$ cat config.mk
export PLATFORM = ihp-sg13g2
export DESIGN_NAME = gpio_bus_arbiter
export DESIGN_NICKNAME = d
export VERILOG_FILES = /design/src/rtl/gpio_bus_arbiter_pkg.sv /design/src/rtl/gpio_bus_arbiter_rr_picker.sv /design/src/rtl/gpio_bus_arbiter.sv
export SDC_FILE = /design/constraint.sdc
export NUM_CORES = 1
export LEC_CHECK = 0
export CORE_MARGIN = 24
export CORE_UTILIZATION = 50
export CTS_CLUSTER_SIZE = 7
export DETAILED_ROUTE_END_ITERATION = 8
export DONT_BUFFER_PORTS = 1
export GPL_ROUTABILITY_DRIVEN = 0
export HOLD_SLACK_MARGIN = 0.06
export PLACE_DENSITY = 0.67
export SYNTH_ARGS = -nofsm -noshare
export SYNTH_HDL_FRONTEND = slang
export SYNTH_SLANG_ARGS = --single-unit
$ cat constraint.sdc
create_clock -name clk -period 3.6 [get_ports clk]
set_input_delay 0.18 -clock clk [delete_from_list [all_inputs] [get_ports clk]]
set_output_delay 0.18 -clock clk [all_outputs]
set_load 0.005 [all_outputs]
$ cat src/rtl/gpio_bus_arbiter_pkg.sv
// Shared definitions for the GPIO register-bus arbiter: FSM state encoding,
// default response timeout and an index-width helper.
package gpio_bus_arbiter_pkg;

    typedef enum logic [1:0] {
        IDLE  = 2'd0,
        ISSUE = 2'd1,
        WAIT  = 2'd2
    } state_t;

    localparam int TIMEOUT_DEFAULT = 16;

    // Width of a requester index; a single requester still needs one bit.
    function automatic int idx_width(input int n);
        return (n > 1) ? $clog2(n) : 1;
    endfunction

endpackage

$ cat src/rtl/gpio_bus_arbiter_rr_picker.sv
// Round-robin picker: scans requesters starting one past the last grant,
// wrapping modulo N, and returns the first active index.
module rr_picker #(
    parameter int N  = 3,
    parameter int IW = 2
) (
    input  logic [N-1:0]  req,
    input  logic [IW-1:0] last,
    output logic [IW-1:0] winner,
    output logic          any
);

    logic [IW-1:0] cand [N];

    for (genvar gi = 0; gi < N; gi++) begin : g_cand
        assign cand[gi] = IW'((int'(last) + gi + 1) % N);
    end

    // Scan from the farthest candidate down so the nearest active one wins.
    always_comb begin
        winner = '0;
        any    = 1'b0;
        for (int k = N - 1; k >= 0; k--) begin
            if (req[cand[k]]) begin
                winner = cand[k];
                any    = 1'b1;
            end
        end
    end

endmodule

$ cat src/rtl/gpio_bus_arbiter.sv
// Arbitrates N_REQ requesters onto one GPIO register bus, one transaction
// outstanding at a time, with a response timeout while waiting for completion.
module gpio_bus_arbiter
    import gpio_bus_arbiter_pkg::*;
#(
    parameter int N_REQ   = 3,
    parameter int AW      = 8,
    parameter int DW      = 32,
    parameter int TIMEOUT = TIMEOUT_DEFAULT
) (
    input  logic                      clk,
    input  logic                      rst,
    input  logic [N_REQ-1:0]          req_valid_i,
    input  logic [N_REQ-1:0]          req_we_i,
    input  logic [N_REQ-1:0][AW-1:0]  req_addr_i,
    input  logic [N_REQ-1:0][DW-1:0]  req_wdata_i,
    output logic [N_REQ-1:0]          req_ready_o,
    output logic [N_REQ-1:0]          rsp_valid_o,
    output logic [DW-1:0]             rsp_rdata_o,
    output logic                      rsp_err_o,
    output logic                      s_valid_o,
    output logic                      s_we_o,
    output logic [AW-1:0]             s_addr_o,
    output logic [DW-1:0]             s_wdata_o,
    input  logic                      s_ready_i,
    input  logic                      s_rvalid_i,
    input  logic [DW-1:0]             s_rdata_i
);

    localparam int IW = idx_width(N_REQ);
    localparam int CW = $clog2(TIMEOUT + 1);

    state_t             state_q, state_d;
    logic [IW-1:0]      last_q, last_d;
    logic [IW-1:0]      win_q, win_d;
    logic               we_q, we_d;
    logic [AW-1:0]      addr_q, addr_d;
    logic [DW-1:0]      wdata_q, wdata_d;
    logic [CW-1:0]      cnt_q, cnt_d;
    logic [N_REQ-1:0]   rsp_valid_q, rsp_valid_d;
    logic [DW-1:0]      rdata_q, rdata_d;
    logic               err_q, err_d;

    logic [IW-1:0]      pick_idx;
    logic               pick_any;

    rr_picker #(
        .N  (N_REQ),
        .IW (IW)
    ) u_picker (
        .req    (req_valid_i),
        .last   (last_q),
        .winner (pick_idx),
        .any    (pick_any)
    );

    always_comb begin
        state_d     = state_q;
        last_d      = last_q;
        win_d       = win_q;
        we_d        = we_q;
        addr_d      = addr_q;
        wdata_d     = wdata_q;
        cnt_d       = cnt_q;
        rsp_valid_d = '0;
        rdata_d     = rdata_q;
        err_d       = 1'b0;
        case (state_q)
            IDLE: begin
                if (pick_any) begin
                    win_d   = pick_idx;
                    we_d    = req_we_i[pick_idx];
                    addr_d  = req_addr_i[pick_idx];
                    wdata_d = req_wdata_i[pick_idx];
                    state_d = ISSUE;
                end
            end
            ISSUE: begin
                if (s_ready_i) begin
                    last_d  = win_q;
                    cnt_d   = '0;
                    state_d = WAIT;
                end
            end
            WAIT: begin
                if (s_rvalid_i) begin
                    rsp_valid_d = N_REQ'(1) << win_q;
                    rdata_d     = we_q ? '0 : s_rdata_i;
                    state_d     = IDLE;
                end else if (cnt_q == CW'(TIMEOUT - 1)) begin
                    rsp_valid_d = N_REQ'(1) << win_q;
                    rdata_d     = '0;
                    err_d       = 1'b1;
                    state_d     = IDLE;
                end else begin
                    cnt_d = cnt_q + 1'b1;
                end
            end
            default: state_d = IDLE;
        endcase
    end

    always_ff @(posedge clk or posedge rst) begin
        if (rst) begin
            state_q     <= IDLE;
            last_q      <= IW'(N_REQ - 1);
            win_q       <= '0;
            we_q        <= 1'b0;
            addr_q      <= '0;
            wdata_q     <= '0;
            cnt_q       <= '0;
            rsp_valid_q <= '0;
            rdata_q     <= '0;
            err_q       <= 1'b0;
        end else begin
            state_q     <= state_d;
            last_q      <= last_d;
            win_q       <= win_d;
            we_q        <= we_d;
            addr_q      <= addr_d;
            wdata_q     <= wdata_d;
            cnt_q       <= cnt_d;
            rsp_valid_q <= rsp_valid_d;
            rdata_q     <= rdata_d;
            err_q       <= err_d;
        end
    end

    // Acceptance is signalled in the same cycle as the bus handshake.
    assign req_ready_o = (state_q == ISSUE && s_ready_i) ? (N_REQ'(1) << win_q) : '0;
    assign rsp_valid_o = rsp_valid_q;
    assign rsp_rdata_o = rdata_q;
    assign rsp_err_o   = err_q;
    assign s_valid_o   = (state_q == ISSUE);
    assign s_we_o      = we_q;
    assign s_addr_o    = addr_q;
    assign s_wdata_o   = wdata_q;

endmodule

$ cat ihp-sg13g2_excerpts/config.mk
# Excerpt of ihp-sg13g2/config.mk
# The design's config.mk overrides what is set with ?=.
export DONT_USE_CELLS += \
sg13g2_lgcp_1 \
sg13g2_sighold \
sg13g2_slgcp_1 \
sg13g2_dfrbp_2
export IO_PLACER_V ?= Metal2
export IO_PLACER_H ?= Metal3
export MIN_ROUTING_LAYER    ?= Metal2
export MAX_ROUTING_LAYER    ?= Metal5
$ cat ihp-sg13g2_excerpts/tech.lef
# Excerpt of ihp-sg13g2/lef/sg13g2_tech.lef
LAYER Metal1
  TYPE ROUTING ;
  DIRECTION HORIZONTAL ;
  PITCH 0.42 ;
  WIDTH 0.16 ;
END Metal1
LAYER Metal2
  TYPE ROUTING ;
  DIRECTION VERTICAL ;
  PITCH 0.48 ;
  WIDTH 0.20 ;
END Metal2
LAYER Metal3
  TYPE ROUTING ;
  DIRECTION HORIZONTAL ;
  PITCH 0.42 ;
  WIDTH 0.20 ;
END Metal3
LAYER Metal4
  TYPE ROUTING ;
  DIRECTION VERTICAL ;
  PITCH 0.48 ;
  WIDTH 0.20 ;
END Metal4
LAYER Metal5
  TYPE ROUTING ;
  DIRECTION HORIZONTAL ;
  PITCH 0.42 ;
  WIDTH 0.20 ;
END Metal5
# Excerpt of ihp-sg13g2/lef/sg13g2_stdcell.lef
SITE CoreSite
  CLASS CORE ;
  SIZE 0.48 BY 3.78 ;
END CoreSite
$ cat ihp-sg13g2_excerpts/setRC.tcl
# Excerpt of ihp-sg13g2/setRC.tcl
# kohm/um and pF/um, for estimates until the routed wires are extracted.
set_layer_rc -layer Metal2 -resistance 2.53519E-03 -capacitance 1.69121E-04
set_layer_rc -layer Metal3 -resistance 1.54329E-03 -capacitance 1.82832E-04
set_layer_rc -layer Metal4 -resistance 6.31424E-04 -capacitance 1.66454E-04
set_layer_rc -layer Metal5 -resistance 6.84051E-04 -capacitance 8.57431E-05
set_wire_rc -signal -resistance 2.07259E-03 -capacitance 1.73072E-04
set_wire_rc -clock -resistance 2.48603E-03 -capacitance 1.44812E-04
$ cat ihp-sg13g2_excerpts/cells.lib
/* Parts of the Liberty data used for synthesis and timing (excerpt, values as in the source).
   Cells: for some kinds of gate, the type with the most total area after synthesis of the first
   run. It also covers part of the worst setup path after layout of the first run. Some of that
   path's arcs have their delay table, with only the index points near the path's slews and loads.
   Where several tables fit an arc's edges, the slowest sets its delay; tables that set no delay on
   this path are left out. Further tables are examples, with their first few index points only.
   Everything else is left out. */
/* ihp-sg13g2/lib/sg13g2_stdcell_typ_1p20V_25C.lib */
library (sg13g2_stdcell_typ_1p20V_25C) {
  delay_model : table_lookup;
  capacitive_load_unit (1,pf);
  leakage_power_unit : "1pW";
  time_unit : "1ns";
  voltage_unit : "1V";
  nom_temperature : 25;
  nom_voltage : 1.2;
  operating_conditions (sg13g2_stdcell_typ_1p20V_25C) {
    process : 1;
    temperature : 25;
    voltage : 1.2;
  }
  power_lut_template (POWER_7x7ds1) {
    variable_1 : input_transition_time;
    variable_2 : total_output_net_capacitance;
  }
  lu_table_template (TIMING_DELAY_7x7ds1) {
    variable_1 : input_net_transition;
    variable_2 : total_output_net_capacitance;
  }
  power_lut_template (passive_POWER_7x1ds1) {
    variable_1 : input_transition_time;
  }
  cell (sg13g2_a21o_1) {
    area : 12.7008;
    cell_leakage_power : 158.296;
    pin (X) {
      direction : "output";
      function : "((A1*A2)+B1)";
      max_capacitance : 0.3;
      internal_power () {
        related_pin : "B1";
        rise_power (POWER_7x7ds1) {
          index_1 ("0.0186, 0.0966, 0.174");
          index_2 ("0.001, 0.0234, 0.039");
          values ( \
            "0.0061412, 0.0065501, 0.00655151", \
            "0.00579136, 0.00613839, 0.00627015", \
            "0.00579832, 0.00602943, 0.00604468" \
          );
        }
      }
    }
    pin (A1) {
      direction : "input";
      capacitance : 0.00271758;
    }
    pin (A2) {
      direction : "input";
      capacitance : 0.00280734;
    }
    pin (B1) {
      direction : "input";
      capacitance : 0.00263163;
    }
  }
  cell (sg13g2_a221oi_1) {
    area : 14.5152;
    pin (Y) {
      direction : "output";
      function : "!((A1*A2)+(B1*B2)+C1)";
      max_capacitance : 0.3;
      timing () {
        related_pin : "A1";
        timing_sense : negative_unate;
        timing_type : combinational;
        when : "(A2 * B1 * !B2 * !C1)";
        cell_rise (TIMING_DELAY_7x7ds1) {
          index_1 ("0.0966, 0.174");
          index_2 ("0.039, 0.0648");
          values ( \
            "0.475713, 0.703604", \
            "0.498959, 0.72667" \
          );
        }
      }
    }
    pin (A1) {
      direction : "input";
      capacitance : 0.00296655;
    }
    pin (A2) {
      direction : "input";
      capacitance : 0.00300247;
    }
    pin (B1) {
      direction : "input";
      capacitance : 0.00292453;
    }
    pin (B2) {
      direction : "input";
      capacitance : 0.00302059;
    }
    pin (C1) {
      direction : "input";
      capacitance : 0.0028559;
    }
  }
  cell (sg13g2_buf_1) {
    area : 7.2576;
    pin (X) {
      direction : "output";
      function : "A";
      max_capacitance : 0.3;
      timing () {
        related_pin : "A";
        timing_sense : positive_unate;
        timing_type : combinational;
        cell_rise (TIMING_DELAY_7x7ds1) {
          index_1 ("0.0966, 0.174, 0.3294, 0.6408, 1.263");
          index_2 ("0.0234, 0.039, 0.0648, 0.108");
          values ( \
            "0.149228, 0.192875, 0.26469, 0.385024", \
            "0.170779, 0.214343, 0.286279, 0.406452", \
            "0.202704, 0.246186, 0.317797, 0.437829", \
            "0.249008, 0.292117, 0.363637, 0.483223", \
            "0.315172, 0.358203, 0.429152, 0.5489" \
          );
        }
        cell_fall (TIMING_DELAY_7x7ds1) {
          index_1 ("0.0966, 0.174, 0.3294");
          index_2 ("0.0234, 0.039");
          values ( \
            "0.142136, 0.177085", \
            "0.163464, 0.198522", \
            "0.194589, 0.229552" \
          );
        }
      }
    }
    pin (A) {
      direction : "input";
      capacitance : 0.00226339;
    }
  }
  cell (sg13g2_dfrbpq_1) {
    area : 48.9888;
    cell_leakage_power : 510.516;
    pin (Q) {
      direction : "output";
      function : "IQ";
      max_capacitance : 0.3;
      timing () {
        related_pin : "CLK";
        timing_sense : non_unate;
        timing_type : rising_edge;
        cell_rise (TIMING_DELAY_7x7ds1) {
          index_1 ("0.0186, 0.0966");
          index_2 ("0.001, 0.0234");
          values ( \
            "0.156312, 0.221556", \
            "0.193883, 0.259702" \
          );
        }
      }
    }
    pin (CLK) {
      direction : "input";
      capacitance : 0.00276968;
      internal_power () {
        rise_power (passive_POWER_7x1ds1) {
          index_1 ("0.0186, 0.0966");
          values ( \
            "0.0110468, 0.0106605" \
          );
        }
      }
    }
    pin (D) {
      direction : "input";
      capacitance : 0.00141962;
    }
    pin (RESET_B) {
      direction : "input";
      capacitance : 0.00508666;
    }
    ff (IQ,IQN) {
      clear : "RESET_B'";
      clocked_on : "CLK";
      next_state : "D";
    }
  }
  cell (sg13g2_inv_1) {
    area : 5.4432;
    pin (Y) {
      direction : "output";
      function : "!(A)";
      max_capacitance : 0.3;
      timing () {
        related_pin : "A";
        timing_sense : negative_unate;
        timing_type : combinational;
        cell_fall (TIMING_DELAY_7x7ds1) {
          index_1 ("0.0186, 0.0966");
          index_2 ("0.001, 0.0234, 0.039");
          values ( \
            "0.0198838, 0.0721482, 0.106608", \
            "0.0396842, 0.11785, 0.155482" \
          );
        }
      }
    }
    pin (A) {
      direction : "input";
      capacitance : 0.00286745;
    }
  }
  cell (sg13g2_nand3b_1) {
    area : 12.7008;
    cell_leakage_power : 134.524;
    pin (Y) {
      direction : "output";
      function : "!(!A_N*B*C)";
      max_capacitance : 0.3;
    }
    pin (A_N) {
      direction : "input";
      capacitance : 0.00222256;
    }
    pin (B) {
      direction : "input";
      capacitance : 0.00297309;
    }
    pin (C) {
      direction : "input";
      capacitance : 0.00298984;
    }
  }
  cell (sg13g2_o21ai_1) {
    area : 9.072;
    pin (Y) {
      direction : "output";
      function : "!((A1+A2)*B1)";
      max_capacitance : 0.3;
      timing () {
        related_pin : "A1";
        timing_sense : negative_unate;
        timing_type : combinational;
        cell_fall (TIMING_DELAY_7x7ds1) {
          index_1 ("0.0966, 0.174");
          index_2 ("0.001, 0.0234, 0.039");
          values ( \
            "0.0732122, 0.176555, 0.241735", \
            "0.089886, 0.206298, 0.274053" \
          );
        }
      }
    }
    pin (A1) {
      direction : "input";
      capacitance : 0.00337155;
    }
    pin (A2) {
      direction : "input";
      capacitance : 0.0033406;
    }
    pin (B1) {
      direction : "input";
      capacitance : 0.00320963;
    }
  }
}
# Word level (Yosys, flattened, before mapping)
# Index checks and enable logic that the tools add are counted.
[word_totals]
ff_bits = 88
in_bits = 162
output_inout_bits = 81
elab_cells = 77
[classes]
addsub = 5
div_mod_pow = 3
order_cmp = 4
eq_ne = 8
shifts = 1
mux = 37
reduce_logical = 9
[op_table]
columns = ["cell", "count"]
rows = [
  ["32-bit two-way mux", 4],
  ["32-bit by 3-bit modulo with 32-bit output, second input constant", 3],
  ["32-bit by 2-bit adder with 32-bit output, second input constant", 2],
  ["32-bit binary-select mux with 2-bit select", 1],
  ["8-bit binary-select mux with 2-bit select", 1],
  ["5-bit two-way mux", 3],
  ["2-bit two-way mux", 7],
  ["2-bit by 3-bit < comparator with 1-bit output, second input constant", 4],
  ["3-bit two-way mux", 4],
  ["1-bit two-way mux", 10],
  ["5-bit one-hot mux with 2 select lines", 1],
  ["1-bit binary-select mux with 2-bit select", 4],
  ["8-bit two-way mux", 1],
  ["2-bit inequality test, second input constant", 3],
  ["2-bit one-hot mux with 3 select lines", 1],
  ["2-bit AND reduction", 3],
  ["5-bit by 1-bit adder with 5-bit output, second input constant", 1],
  ["5-bit by 4-bit == test with 1-bit output, second input constant", 1],
  ["4-bit AND reduction", 1],
  ["2-bit nonzero test", 2],
  ["2-bit by 1-bit adder with 3-bit output, second input constant", 1],
  ["2-bit by 2-bit adder with 3-bit output, second input constant", 1],
  ["3-bit inequality test, second input constant", 1],
  ["3-bit AND reduction", 1],
  ["6 further kinds", 6],
]

# Logic depth before layout (Yosys ltp)
# Gate-level depths: netlist of the first run.
[logic_depth]
depth_word = 10
ltp_mapped = 8
depth_no_buf = 4

# Hierarchy
# A second synthesis of the first run with hierarchy kept.
[hier_totals]
cells_unflattened = 410
area_unflattened_um2 = 7809.4
[by_module_without_submodules]
columns = ["module", "instances", "cells_per_inst", "area_each_um2", "seq_area_each_um2"]
rows = [
  ["gpio_bus_arbiter", 1, 401, 7722.4, 4311.0],
  ["rr_picker", 1, 9, 87.1, 0.0],
]

# Worst setup path after synthesis of the first run
# Ideal clock, no wire load.
[synth_path]
kind = "register to register"
startpoint = "register cnt_q[3]"
endpoint = "register rdata_q[10] (netlist: rsp_rdata_o[10])"
setup_ns = 0.118
arrival_ns = 0.942
required_ns = 3.482
slack_ns = 2.540
path_stages_with_launch = 7
path_buffers = 2
synth_period_minus_slack_ns = 1.060
path_cell_list = "dfrbpq_1 -> nor2b_2 -> nand4_1 -> a21o_1 -> buf_8 -> buf_16 -> mux2_1"
[synth_via]
elab_chain_cells = 3
[synth_rtl]
columns = ["item", "line", "source"]
rows = [
  ["from (decl)", "gpio_bus_arbiter.sv:39", "logic [CW-1:0] cnt_q, cnt_d;"],
  ["from (signal assigned)", "gpio_bus_arbiter.sv:122", "cnt_q <= cnt_d;"],
  ["5-bit by 4-bit == test with 1-bit output", "gpio_bus_arbiter.sv:90", "end else if (cnt_q == CW'(TIMEOUT - 1)) begin"],
  ["2-bit nonzero test (no line)", "-", ""],
  ["2-bit AND reduction (no line)", "-", ""],
  ["to (signal assigned)", "gpio_bus_arbiter.sv:124", "rdata_q <= rdata_d;"],
  ["to (decl)", "gpio_bus_arbiter.sv:41", "logic [DW-1:0] rdata_q, rdata_d;"],
]
# No other way between the ends.
# A chain may end at the register's enable or synchronous reset.

# Final worst setup path of the first run
[layout_path]
startpoint = "register last_q[1]"
endpoint = "register wdata_q[23] (netlist: s_wdata_o[23])"
[layout_via]
elab_chain_cells = 10
elab_cells_between_ends = 22
cone_classes = "4 x add/sub; 3 x div; 14 x mux; 1 x reduce/logical"
[layout_rtl]
columns = ["item", "line", "source"]
rows = [
  ["from (decl)", "gpio_bus_arbiter.sv:34", "logic [IW-1:0] last_q, last_d;"],
  ["from (signal assigned)", "gpio_bus_arbiter.sv:106", "last_q <= IW'(N_REQ - 1);"],
  ["from (signal assigned)", "gpio_bus_arbiter.sv:117", "last_q <= last_d;"],
  ["2-bit by 2-bit adder with 3-bit output", "gpio_bus_arbiter_rr_picker.sv:16", "assign cand[gi] = IW'((int'(last) + gi + 1) % N);"],
  ["32-bit by 2-bit adder with 32-bit output", "gpio_bus_arbiter_rr_picker.sv:16", ""],
  ["32-bit by 3-bit modulo with 32-bit output", "gpio_bus_arbiter_rr_picker.sv:16", ""],
  ["1-bit binary-select mux with 2-bit select", "gpio_bus_arbiter_rr_picker.sv:24", "if (req[cand[k]]) begin"],
  ["1-bit two-way mux (implied by the code)", "gpio_bus_arbiter_rr_picker.sv:24", ""],
  ["2-bit two-way mux (3 in a row)", "gpio_bus_arbiter_rr_picker.sv:24", ""],
  ["32-bit binary-select mux with 2-bit select", "gpio_bus_arbiter.sv:74", "wdata_d = req_wdata_i[pick_idx];"],
  ["32-bit two-way mux (implied by the code)", "gpio_bus_arbiter.sv:74", ""],
  ["to (signal assigned)", "gpio_bus_arbiter.sv:121", "wdata_q <= wdata_d;"],
  ["to (decl)", "gpio_bus_arbiter.sv:38", "logic [DW-1:0] wdata_q, wdata_d;"],
]
# Several ways; a longest one is shown, not always the timed one. The select of a mux whose other input is x is not followed.

# Cells and area after synthesis of the first run, for the excerpt's cell types
[synth_cells_by_type]
columns = ["cell", "count", "total_area_um2"]
rows = [
  ["dfrbpq_1", 88, 4311.0],
  ["a21o_1", 84, 1066.9],
  ["a221oi_1", 42, 609.6],
  ["nand3b_1", 42, 533.4],
  ["o21ai_1", 49, 444.5],
  ["buf_1", 51, 370.1],
  ["inv_1", 8, 43.5],
  ["other types (21)", 255, 2745.1],
  ["all cells", 619, 10124.3],
]

# Cell delays on the worst setup path of the routed design of the first run
# Loads are pin plus wire capacitance. Wire resistance can move a delay away from a plain table lookup.
[layout_path_start]
kind = "register to register"
launch_clk_at_ns = 0.2875
[layout_arcs]
columns = ["cell", "pins", "edges", "input_wire_delay_ns", "input_transition_ns", "load_cap_pF", "cell_delay_ns", "t_out_ns"]
rows = [
  ["dfrbpq_1", "CLK->Q", "rise->rise", 0.0000, 0.0285, 0.0111, 0.1904, 0.4779],
  ["inv_1", "A->Y", "rise->fall", 0.0001, 0.0541, 0.0350, 0.1193, 0.5973],
  ["buf_1", "A->X", "fall->fall", 0.0002, 0.1146, 0.0349, 0.1723, 0.7698],
  ["a221oi_1", "A1->Y", "fall->rise", 0.0005, 0.1140, 0.0438, 0.5224, 1.2927],
  ["buf_1", "A->X", "rise->rise", 0.0011, 0.5914, 0.0445, 0.2993, 1.5931],
  ["buf_1", "A->X", "rise->rise", 0.0003, 0.1883, 0.0368, 0.2108, 1.8042],
  ["o21ai_1", "A1->Y", "rise->fall", 0.0008, 0.1560, 0.0039, 0.1008, 1.9058],
  ["a21oi_1", "B1->Y", "fall->rise", 0.0000, 0.0572, 0.0050, 0.0826, 1.9884],
]
[layout_capture]
arrival_ns = 1.9885
required_ns = 3.7639
slack_ns = 1.7754

==> results of run 1 <==
==> sequential cells by signal, summed over array words and instances (netlist names) <==
name / cells
rsp_rdata_o: 32
s_wdata_o: 32
s_addr_o: 8
cnt_q: 5
rsp_valid_o: 3
last_q: 2
state_q: 2
win_q: 2
rsp_err_o: 1
s_we_o: 1
==> synth_stat cells (8+ instances only) <==
cell type | count | share of area [%]
a21o_1 | 84 | 11
a21oi_1 | 43 | 3.9
a221oi_1 | 42 | 6.0
and2_1 | 35 | 3.1
buf_1 | 51 | 3.7
buf_2 | 17 | 1.5
dfrbpq_1 | 88 | 43
inv_1 | 8 | 0.43
mux2_1 | 28 | 5.0
nand2_1 | 8 | 0.57
nand2b_1 | 43 | 3.9
nand3b_1 | 42 | 5.3
nor2_1 | 9 | 0.65
nor3_1 | 45 | 4.0
o21ai_1 | 49 | 4.4
==> cells in the final DEF, fill, tap and decap left out, drive strengths merged <==
cell,instances
a21o,84
a221oi,42
nor4,1
a21oi,43
buf,117
nand2b,43
nand3b,42
nand3,2
or3,1
dfrbpq,88
nor2,9
nor2b,8
nand4,1
and2,35
mux2,33
nor3,45
dlygate4sd3,13
or2,1
o21ai,49
a22oi,1
inv,16
nand2,8
and4,1
==> report_power, final <==
| part | total (mW) | internal, mW | switching (mW) |
|---|---|---|---|
| clock | 0.991 | 0.671 | 0.319 |
| combinational | 1.15 | 0.493 | 0.655 |
| sequential | 2.15 | 1.91 | 0.245 |
| total | 4.29 | 3.07 | 1.22 |
==> stage by stage <==
step / power (mW) / utilization, % / instance area, um^2 / hold WS, ns / worst slack [ns]
after floorplan: 2.95 / - / 10100 / 0.261 / 1.69
after global placement: 3.26 / 52.4 / 10100 / 0.265 / 1.92
after detailed placement: 3.31 / 52.4 / 10100 / 0.267 / 1.79
after CTS: 4.31 / 57.0 / 11000 / 0.0601 / 1.78
after global routing: 4.52 / 57.6 / 11100 / 0.0605 / 1.62
final: 4.29 / 57.6 / 11100 / 0.0757 / 1.78
==> what timing repair did <==
| item | in CTS | in global routing |
|---|---|---|
| setup buffers | 0 | 0 |
| hold buffers | 6 | 7 |
| setup endpoints to repair | 0 | 0 |
| hold endpoints to repair | 6 | 8 |
==> cell type report <==
type,count,area [um^2]
clock buffer,17,749
clock inverter,8,43.5
fill,1073,8190
inverter,8,43.5
multi-input combinational,449,5060
sequential,88,4310
timing repair buffer,113,938
==> worst max path at each step <==
stage / startpoint / end / slack, ns / depth (start not counted)
after global placement: last_q[1] / s_wdata_o[26] / 1.92 / 7
after detailed placement: last_q[1] / s_wdata_o[23] / 1.79 / 7
final: last_q[1] / s_wdata_o[23] / 1.78 / 7
after floorplan: rst / cnt_q[0] / 1.69 / 1
after CTS: last_q[1] / s_wdata_o[23] / 1.78 / 7
after global routing: last_q[1] / s_wdata_o[23] / 1.62 / 7
==> layer usage <==
layer | part of all wire [%] | up-vias | GRT usage, % | wire length [um]
Metal5 | 0.11 | - | 0 | 31
Metal4 | 2.7 | 6 | 0 | 737
Metal3 | 46 | 149 | 15.6 | 12400
Metal2 | 51 | 2355 | 23.8 | 13800
Metal1 | - | 2438 | - | -
==> worst max-delay path, stage by stage (launching register included) <==
cell and delay (ns):
dfrbpq_1 0.19, inv_1 0.12, buf_1 0.17, a221oi_1 0.52, buf_1 0.30, buf_1 0.21, o21ai_1 0.10, a21oi_1 0.08
==> logic make-up (layout without fill, tap and decap cells) <==
kind of cell / after synthesis / in the layout / synth area share (%)
AOI/OAI and AO/OA: 219 / 219 / 24.9
and+or+nand+nor: 197 / 197 / 19.0
muxes: 33 / 33 / 6.00
DFF: 88 / 88 / 42.6
buffers and inverters: 82 / 146 / 7.47
==> run summary, run 1 <==
Status: complete, but fails checks
Failing checks: max-fanout violations
Critical Setup Path Class: flip-flop to flip-flop
Final nets: 839
Post-Place Cells: 645
GR Overflow Total: 0
Crit end category: flip-flop
Area Growth Syn to Fin: 10.1%
Fmax: 548 MHz
Die height: 190 um
Layout Skew: 0.00852 ns
CTS tree: built
Number of max-cap violations: 0
Final period utilization: 50.7%
Pin count of the biggest net entering global routing: 47
Worst Hold Class: input pin to flip-flop
Num tapcells: 0
Syn nets: 781
Hold EP: cnt_q[2]
Maximum vdd drop: 2.30 mV
1st-pass router iterations: 5
Sequential area share after synthesis: 42.6%
Syn Area/Cell: 16.4 um^2
Starting density of the core: 52.4%
Die Wd: 190 um
Antenna Nets Post-Route: 0
Crit path required time: 3.76 ns
Max Root-Sink Buffers: 2
Final non-filler cell total: 683
Boundary Pins: 243
Clock sinks: 88
R2R Setup Slk: 1.78 ns
Initial antenna violation count: 0
Vias post-DR: 4948
Routed wire length: 27000 um
CTS H-tree lvls: 4
Number of global-route vias before repair: 4936
Max-fanout violation count: 1
Routed len/inst: 39.5 um
PostCTS Resize Cnt: 0
Hold path depth: 3
Leakage: 575 nW
Clock Root Buffer: buf_8
CTS buffer count: 17
# diodes: 0
GRT Util Overall: 9.64%
Post-synthesis cell count: 619
Worst EP arrival: 1.99 ns
Crit path max fanout: 8
Num rows: 36
Slew HR: 76.4%
First-pass GRT wire length: 38800 um
Port bufs: 0
Dominant synthesized flop cell: dfrbpq_1
RSZ-0062 raised after global routing: no
Fraction of layout cells with a size suffix above 1: 3.51%
PwrDens: 385 nW/um^2
Clock Latency Late Sink: 0.29 ns
Crit start category: flip-flop
DIE AREA: 36200 um^2
Worst hold path startpoint: s_rvalid_i
Drc violations: 0
Reg clk slew, reported paths: 0.03 ns
Post-synthesis cell type count: 28
Slew Limit Fails: 0
DP HPWL: 22100 um
Setup TNS: 0 ns
Post-synthesis sequential element count: 88
Core Region: 19300 um^2
Fin crit period: 1.82 ns
Warnings, synthesis: 1
Reg2reg path depth: 7
1st-iter DRT viols: 296
Hold Fails Final Rpt: 0
Reg2reg start: last_q[1]
Vias/cell: 7.24
Reg2reg end: s_wdata_o[23]
Syn Std Cell Area: 10100 um^2
Worst slew pin tran: 0.591 ns
Setup-failing EPs final: 0
Note: power is estimated with default switching activity, not from simulation.
==> run 2, diff against run 1 <==
--- a/config.mk
+++ b/config.mk
@@ -5,6 +5,7 @@
 export SDC_FILE = /design/constraint.sdc
 export NUM_CORES = 1
 export LEC_CHECK = 0
+export ABC_AREA = 1
 export CORE_MARGIN = 24
 export CORE_UTILIZATION = 50
 export CTS_CLUSTER_SIZE = 7
@@ -12,7 +13,7 @@
 export DONT_BUFFER_PORTS = 1
 export GPL_ROUTABILITY_DRIVEN = 0
 export HOLD_SLACK_MARGIN = 0.06
-export PLACE_DENSITY = 0.67
+export PLACE_DENSITY = 0.7
 export SYNTH_ARGS = -nofsm -noshare
 export SYNTH_HDL_FRONTEND = slang
 export SYNTH_SLANG_ARGS = --single-unit
==> constraint.sdc (replaced) <==
create_clock -name clk -period 1.65 [get_ports clk]
set_input_delay 0.0825 -clock clk [delete_from_list [all_inputs] [get_ports clk]]
set_output_delay 0.0825 -clock clk [all_outputs]
set_load 0.005 [all_outputs]
==> run 2 against run 1 <==
The run still ends with max-fanout violations unresolved. Utilization increased by 10 points. Non-clock buffer count increased by 137. Sequential share of layout area decreased by 3.0 points. Cell count increased by 27%. Via count increased by 12%. Hold slack improved by 0.024 ns. Area after synthesis decreased by 9.7%. Register-to-register slack got worse by 1.7 ns. Clock-buffer cell count unchanged. First-iteration DRC count increased by 58%. Highest routed layer unchanged.
==> run summary, run 2 <==
Num tapcells: 0
Fin crit period: 1.59 ns
Post-Place Cells: 678
DP HPWL: 19500 um
Maximum vdd drop: 7.50 mV
Crit end category: flip-flop
Syn Area/Cell: 14.3 um^2
Post-synthesis sequential element count: 88
Failing checks: max-fanout violations
Reg2reg start: last_q[1]
Die height: 183 um
Drc violations: 0
Grt Metal2 use: 28.9%
DIE AREA: 33600 um^2
Fmax: 630 MHz
Core Region: 17800 um^2
Post-synthesis cell type count: 23
GRT Util Overall: 11.3%
Fraction of layout cells with a size suffix above 1: 5.63%
Critical Setup Path Class: flip-flop to flip-flop
CTS buffer count: 17
Number of max-cap violations: 0
Metal3 global-route usage: 16.8%
Area Growth Syn to Fin: 32.4%
Final non-filler cell total: 870
GR Overflow Total: 0
Reg2reg end: s_wdata_o[15]
Slew Limit Fails: 0
Clock Root Buffer: buf_4
Num rows: 35
Number of global-route vias before repair: 5222
Final period utilization: 96.2%
Most common cell in the synthesized netlist: nand2_1
Status: complete, but fails checks
Syn Std Cell Area: 9140 um^2
CTS tree: built
Commonest cells in the netlist: nand2_1, o21ai_1, dfrbpq_1
Layout Skew: 0.00624 ns
Worst slew pin tran: 0.257 ns
Metal4 Track Usage GR: 1.15%
Crit path max fanout: 8
Die Wd: 183 um
Vias post-DR: 5560
Worst EP arrival: 1.80 ns
Port bufs: 0
Routed len/inst: 34.2 um
Syn nets: 801
Dominant synthesized flop cell: dfrbpq_1
Fill count: 793
First-pass GRT wire length: 41500 um
Total chip power: 9.65 mW
Starting density of the core: 51.2%
Post-synth top area share: 47.2%
Most frequent cells in the layout: nand2_1, dlygate4sd3_1, o21ai_1
PnR worst setup slack: 0.0628 ns
Place WS: 0.257 ns
Cell taking the most area after synthesis: dfrbpq_1
Initial antenna violation count: 0
PwrDens: 798 nW/um^2
Crit start category: flip-flop
1st-pass router iterations: 5
Crit path required time: 1.86 ns
Hold EP: win_q[1]
Reg clk slew, reported paths: 0.04 ns
RSZ-0062 raised after global routing: yes
Leakage: 472 nW
Max Root-Sink Buffers: 2
Final nets: 1026
Routed wire length: 29800 um
Top cells by area, synth: dfrbpq_1, nand2_1, o21ai_1, nand3_1, buf_16
Slew HR: 89.8%
Post-Layout Inst Area: 12100 um^2
Warnings, synthesis: 1
GR peak layer: Metal2
Setup-failing EPs final: 0
Hold path depth: 5
Placed Area: 8980 um^2
Worst Hold Class: input pin to flip-flop
Commonest non-fill, non-tap cell in the layout: nand2_1
Max-fanout violation count: 1
Clock Latency Late Sink: 0.33 ns
Hold Fails Final Rpt: 0
Post-synthesis cell count: 639
Boundary Pins: 243
# diodes: 0
R2R Setup Slk: 0.06 ns
CTS H-tree lvls: 4
1st-iter DRT viols: 467
Sequential area share after synthesis: 47.2%
Vias/cell: 6.39
Clock sinks: 88
Worst hold path startpoint: req_valid_i[2]
Antenna Nets Post-Route: 0
Reg2reg path depth: 12
Pin count of the biggest net entering global routing: 17
[run 2: changes by cell type after synthesis, moves of 46 or more]
| cell | change |
|---|---|
| a21o_1 | -84 |
| inv_1 | +46 |
| nand2_1 | +225 |
| nand3_1 | +53 |
| o21ai_1 | +55 |
[run 2: layout make-up]
type | count | area [um^2] | share of cell area [%]
clock inverters | 8 | 43.5 | 0.360
flip-flops and latches | 88 | 4310 | 35.7
repair buffers | 250 | 3350 | 27.7
multi-input cells | 452 | 3700 | 30.6
inverters | 55 | 307 | 2.53
clock buffers | 17 | 392 | 3.24
[run 2: stage by stage]
step	TNS (ns)	hold slack [ns]	util (%)
2_1_floorplan	0	0.141	-
3_3_place_gp	0	0.147	50.4
3_5_place_dp	0	0.146	50.4
4_1_cts	0	-0.0236	65.7
5_1_grt	-0.110	0.132	67.8
6_report	0	0.0997	67.8
[run 2: worst max path at each step]
stage | to | from | cells past startpoint | slack [ns]
2_1_floorplan | s_wdata_o[10] | last_q[1] | 12 | 0.53
3_3_place_gp | s_wdata_o[20] | last_q[1] | 11 | 0.32
3_5_place_dp | s_addr_o[1] | last_q[1] | 11 | 0.26
4_1_cts | s_wdata_o[3] | last_q[1] | 11 | 0.03
5_1_grt | s_wdata_o[15] | last_q[1] | 12 | -0.04
6_report | s_wdata_o[15] | last_q[1] | 12 | 0.06
[run 2: kinds of logic (layout without fill, tap and decap cells)]
| logic type | after synthesis | after routing | synth area share [%] |
|---|---|---|---|
| and+or+nand+nor | 333 | 333 | 28.5 |
| AOI/OAI and AO/OA | 118 | 118 | 11.8 |
| buffers and inverters | 99 | 330 | 12.4 |
| DFF | 88 | 88 | 47.2 |
| xor gates and xnor gates | 1 | 1 | 0.159 |
[run 2: timing repair]
item                                   CTS  global route
setup buffers                            0             9
endpoints found under the hold margin   87            19
setup endpoints to repair                0             5
resized for setup                        0             8
hold buffers                           141            20
[run 2: power by group]
group	switching, mW	internal, mW	total, mW
Sequential	0.612	4.32	4.93
Clock	0.556	0.745	1.30
Combinational	2.08	1.34	3.42
[run 2: routing by layer]
metal / up-vias / routed length (um)
Metal5: - / 47
Metal4: 8 / 2370
Metal3: 344 / 12600
Metal2: 2645 / 14800
Metal1: 2563 / -
[run 2: worst max-delay path, cell delays in order, from the launching register on]
cell,delay (ns)
dfrbpq_2,0.23
xnor2_1,0.11
nor2b_1,0.07
nor2b_2,0.06
nand3_1,0.13
nand2_2,0.14
buf_8,0.11
buf_1,0.13
buf_1,0.20
nand2_1,0.10
nand2_1,0.06
nand2_1,0.07
nand2_1,0.05
==> run 3, diff against run 2 <==
--- a/config.mk
+++ b/config.mk
@@ -13,7 +13,7 @@
 export DONT_BUFFER_PORTS = 1
 export GPL_ROUTABILITY_DRIVEN = 0
 export HOLD_SLACK_MARGIN = 0.06
-export PLACE_DENSITY = 0.7
+export PLACE_DENSITY = 0.67
 export SYNTH_ARGS = -nofsm -noshare
 export SYNTH_HDL_FRONTEND = slang
 export SYNTH_SLANG_ARGS = --single-unit
==> constraint.sdc (replaced) <==
create_clock -name clk -period 1.7 [get_ports clk]
set_input_delay 0.085 -clock clk [delete_from_list [all_inputs] [get_ports clk]]
set_output_delay 0.085 -clock clk [all_outputs]
set_load 0.005 [all_outputs]
==> run 3 against run 2 <==
The run still ends with max-fanout violations unresolved. Routed wire length is 3.4% lower. Global-route usage is 0.24 points lower. Register-to-register slack better by 0.08 ns. Die area stayed put. Fmax is 1.6% higher. Hold slack worse by 0.036 ns. Via count is 2.0% lower. Clock skew is 0.0073 ns higher. Critical path type unchanged. Largest cell class unchanged. Largest power group unchanged.
==> run summary, run 3 (synthesized netlist as in run 2, its figures left out) <==
Pin count of the biggest net entering global routing: 17
CTS buffer count: 17
Reg2reg path depth: 11
Die height: 183 um
Number of max-cap violations: 0
Num tapcells: 0
Worst slew pin tran: 0.361 ns
Leakage: 474 nW
Hold Fails Final Rpt: 0
Setup TNS: 0 ns
Setup-failing EPs final: 0
GRT Util Overall: 11.1%
Initial antenna violation count: 0
CTS tree: built
First-pass GRT wire length: 40800 um
Vias post-DR: 5450
Worst Hold Class: input pin to flip-flop
DIE AREA: 33600 um^2
Fill count: 786
Clock Root Buffer: buf_4
Starting density of the core: 51.2%
Antenna Nets Post-Route: 0
Commonest non-fill, non-tap cell in the layout: nand2_1
1st-pass router iterations: 5
PwrDens: 774 nW/um^2
Area Growth Syn to Fin: 32.0%
Reg clk slew, reported paths: 0.04 ns
Maximum vdd drop: 6.99 mV
Num rows: 35
Routed wire length: 28700 um
DP HPWL: 19400 um
Slew Limit Fails: 0
Status: complete, but fails checks
Worst hold path startpoint: req_valid_i[1]
Worst EP arrival: 1.78 ns
Hold EP: win_q[1]
Total chip power: 9.33 mW
Port bufs: 0
Slew HR: 85.6%
Post-Layout Inst Area: 12100 um^2
Place WS: 0.282 ns
Max-fanout violation count: 1
Max Root-Sink Buffers: 2
Final period utilization: 91.9%
Fraction of layout cells with a size suffix above 1: 5.90%
1st-iter DRT viols: 433
Crit end category: flip-flop
Clock Latency Late Sink: 0.34 ns
Crit path max fanout: 7
Fin crit period: 1.56 ns
Boundary Pins: 243
Clock sinks: 88
Failing checks: max-fanout violations
Hold path depth: 5
Crit path required time: 1.91 ns
PnR worst setup slack: 0.139 ns
Layout Skew: 0.0136 ns
Final nets: 1021
R2R Setup Slk: 0.14 ns
Number of global-route vias before repair: 5220
# diodes: 0
GR Overflow Total: 0
Critical Setup Path Class: flip-flop to flip-flop
Reg2reg start: last_q[1]
Fmax: 640 MHz
Core Region: 17800 um^2
Vias/cell: 6.30
Placed Area: 9040 um^2
Crit start category: flip-flop
CTS H-tree lvls: 4
Drc violations: 0
RSZ-0062 raised after global routing: no
Die Wd: 183 um
Most frequent cells in the layout: nand2_1, dlygate4sd3_1, o21ai_1
Reg2reg end: s_wdata_o[13]
Routed len/inst: 33.2 um
## run 3: changes by cell type in the layout (fill, tap and decap cells not counted)
cell	previous run	this run
dfrbpq_1	86	88
nor2_1	14	13
dfrbpq_2	2	0
buf_2	9	11
nor2_2	3	4
buf_8	20	21
dlygate4sd3_1	159	156
buf_1	77	72
## run 3: worst max-delay path by stage
stage / startpoint / end / slack [ns] / cells past startpoint
floorplan: last_q[1] / s_wdata_o[10] / 0.58 / 12
global placement: last_q[0] / s_wdata_o[8] / 0.29 / 12
detailed placement: last_q[0] / s_wdata_o[3] / 0.28 / 11
CTS: state_q[0] / s_wdata_o[5] / 0.05 / 10
global route: last_q[1] / s_wdata_o[13] / 0.02 / 11
finish: last_q[1] / s_wdata_o[13] / 0.14 / 11
## run 3: area by class of cell
cell class	count	area, um^2	area share [%]
inverters	55	307	2.54
multi-input cells	452	3700	30.7
repair buffers	245	3300	27.4
clock inverters	8	43.5	0.361
flip-flops and latches	88	4310	35.8
clock buffers	17	392	3.25
## run 3: stage by stage
stage	hold WS, ns	utilization (%)	std cells
detailed placement	0.147	50.7	683
floorplan	0.144	-	639
finish	0.0633	67.6	865
global placement	0.147	50.7	683
CTS	-0.0225	66.1	850
global route	0.0615	67.6	865
## run 3: where the power goes
group / internal (mW) / total [mW] / switching (mW)
sequential: 4.18 / 4.75 / 0.566
clock: 0.724 / 1.27 / 0.545
combinational: 1.32 / 3.31 / 1.99
total: 6.23 / 9.33 / 3.10
## run 3: critical path, cell delays in order (launching register included)
cell	delay, ns
dfrbpq_1	0.24
nor2_2	0.11
nand2_2	0.07
nor2b_2	0.09
inv_1	0.04
nor2_2	0.04
buf_1	0.15
o21ai_1	0.14
nand2_1	0.08
dlygate4sd3_1	0.39
nand2_1	0.04
nand2_1	0.05
## run 3: per-layer routing
| layer | global-route usage [%] | vias to the layer above | routed length (um) |
|---|---|---|---|
| Metal2 | 27.4 | 2536 | 13700 |
| Metal5 | 0 | - | 0 |
| Metal3 | 17.1 | 358 | 12400 |
| Metal1 | - | 2556 | - |
| Metal4 | 1.14 | 0 | 2610 |
## run 3: timing repair
| item | in CTS | in global routing |
|---|---|---|
| resized for setup | 0 | 2 |
| hold endpoints to repair | 94 | 14 |
| hold buffers | 142 | 14 |
| setup buffers | 0 | 1 |
| endpoints found under the setup margin | 0 | 3 |
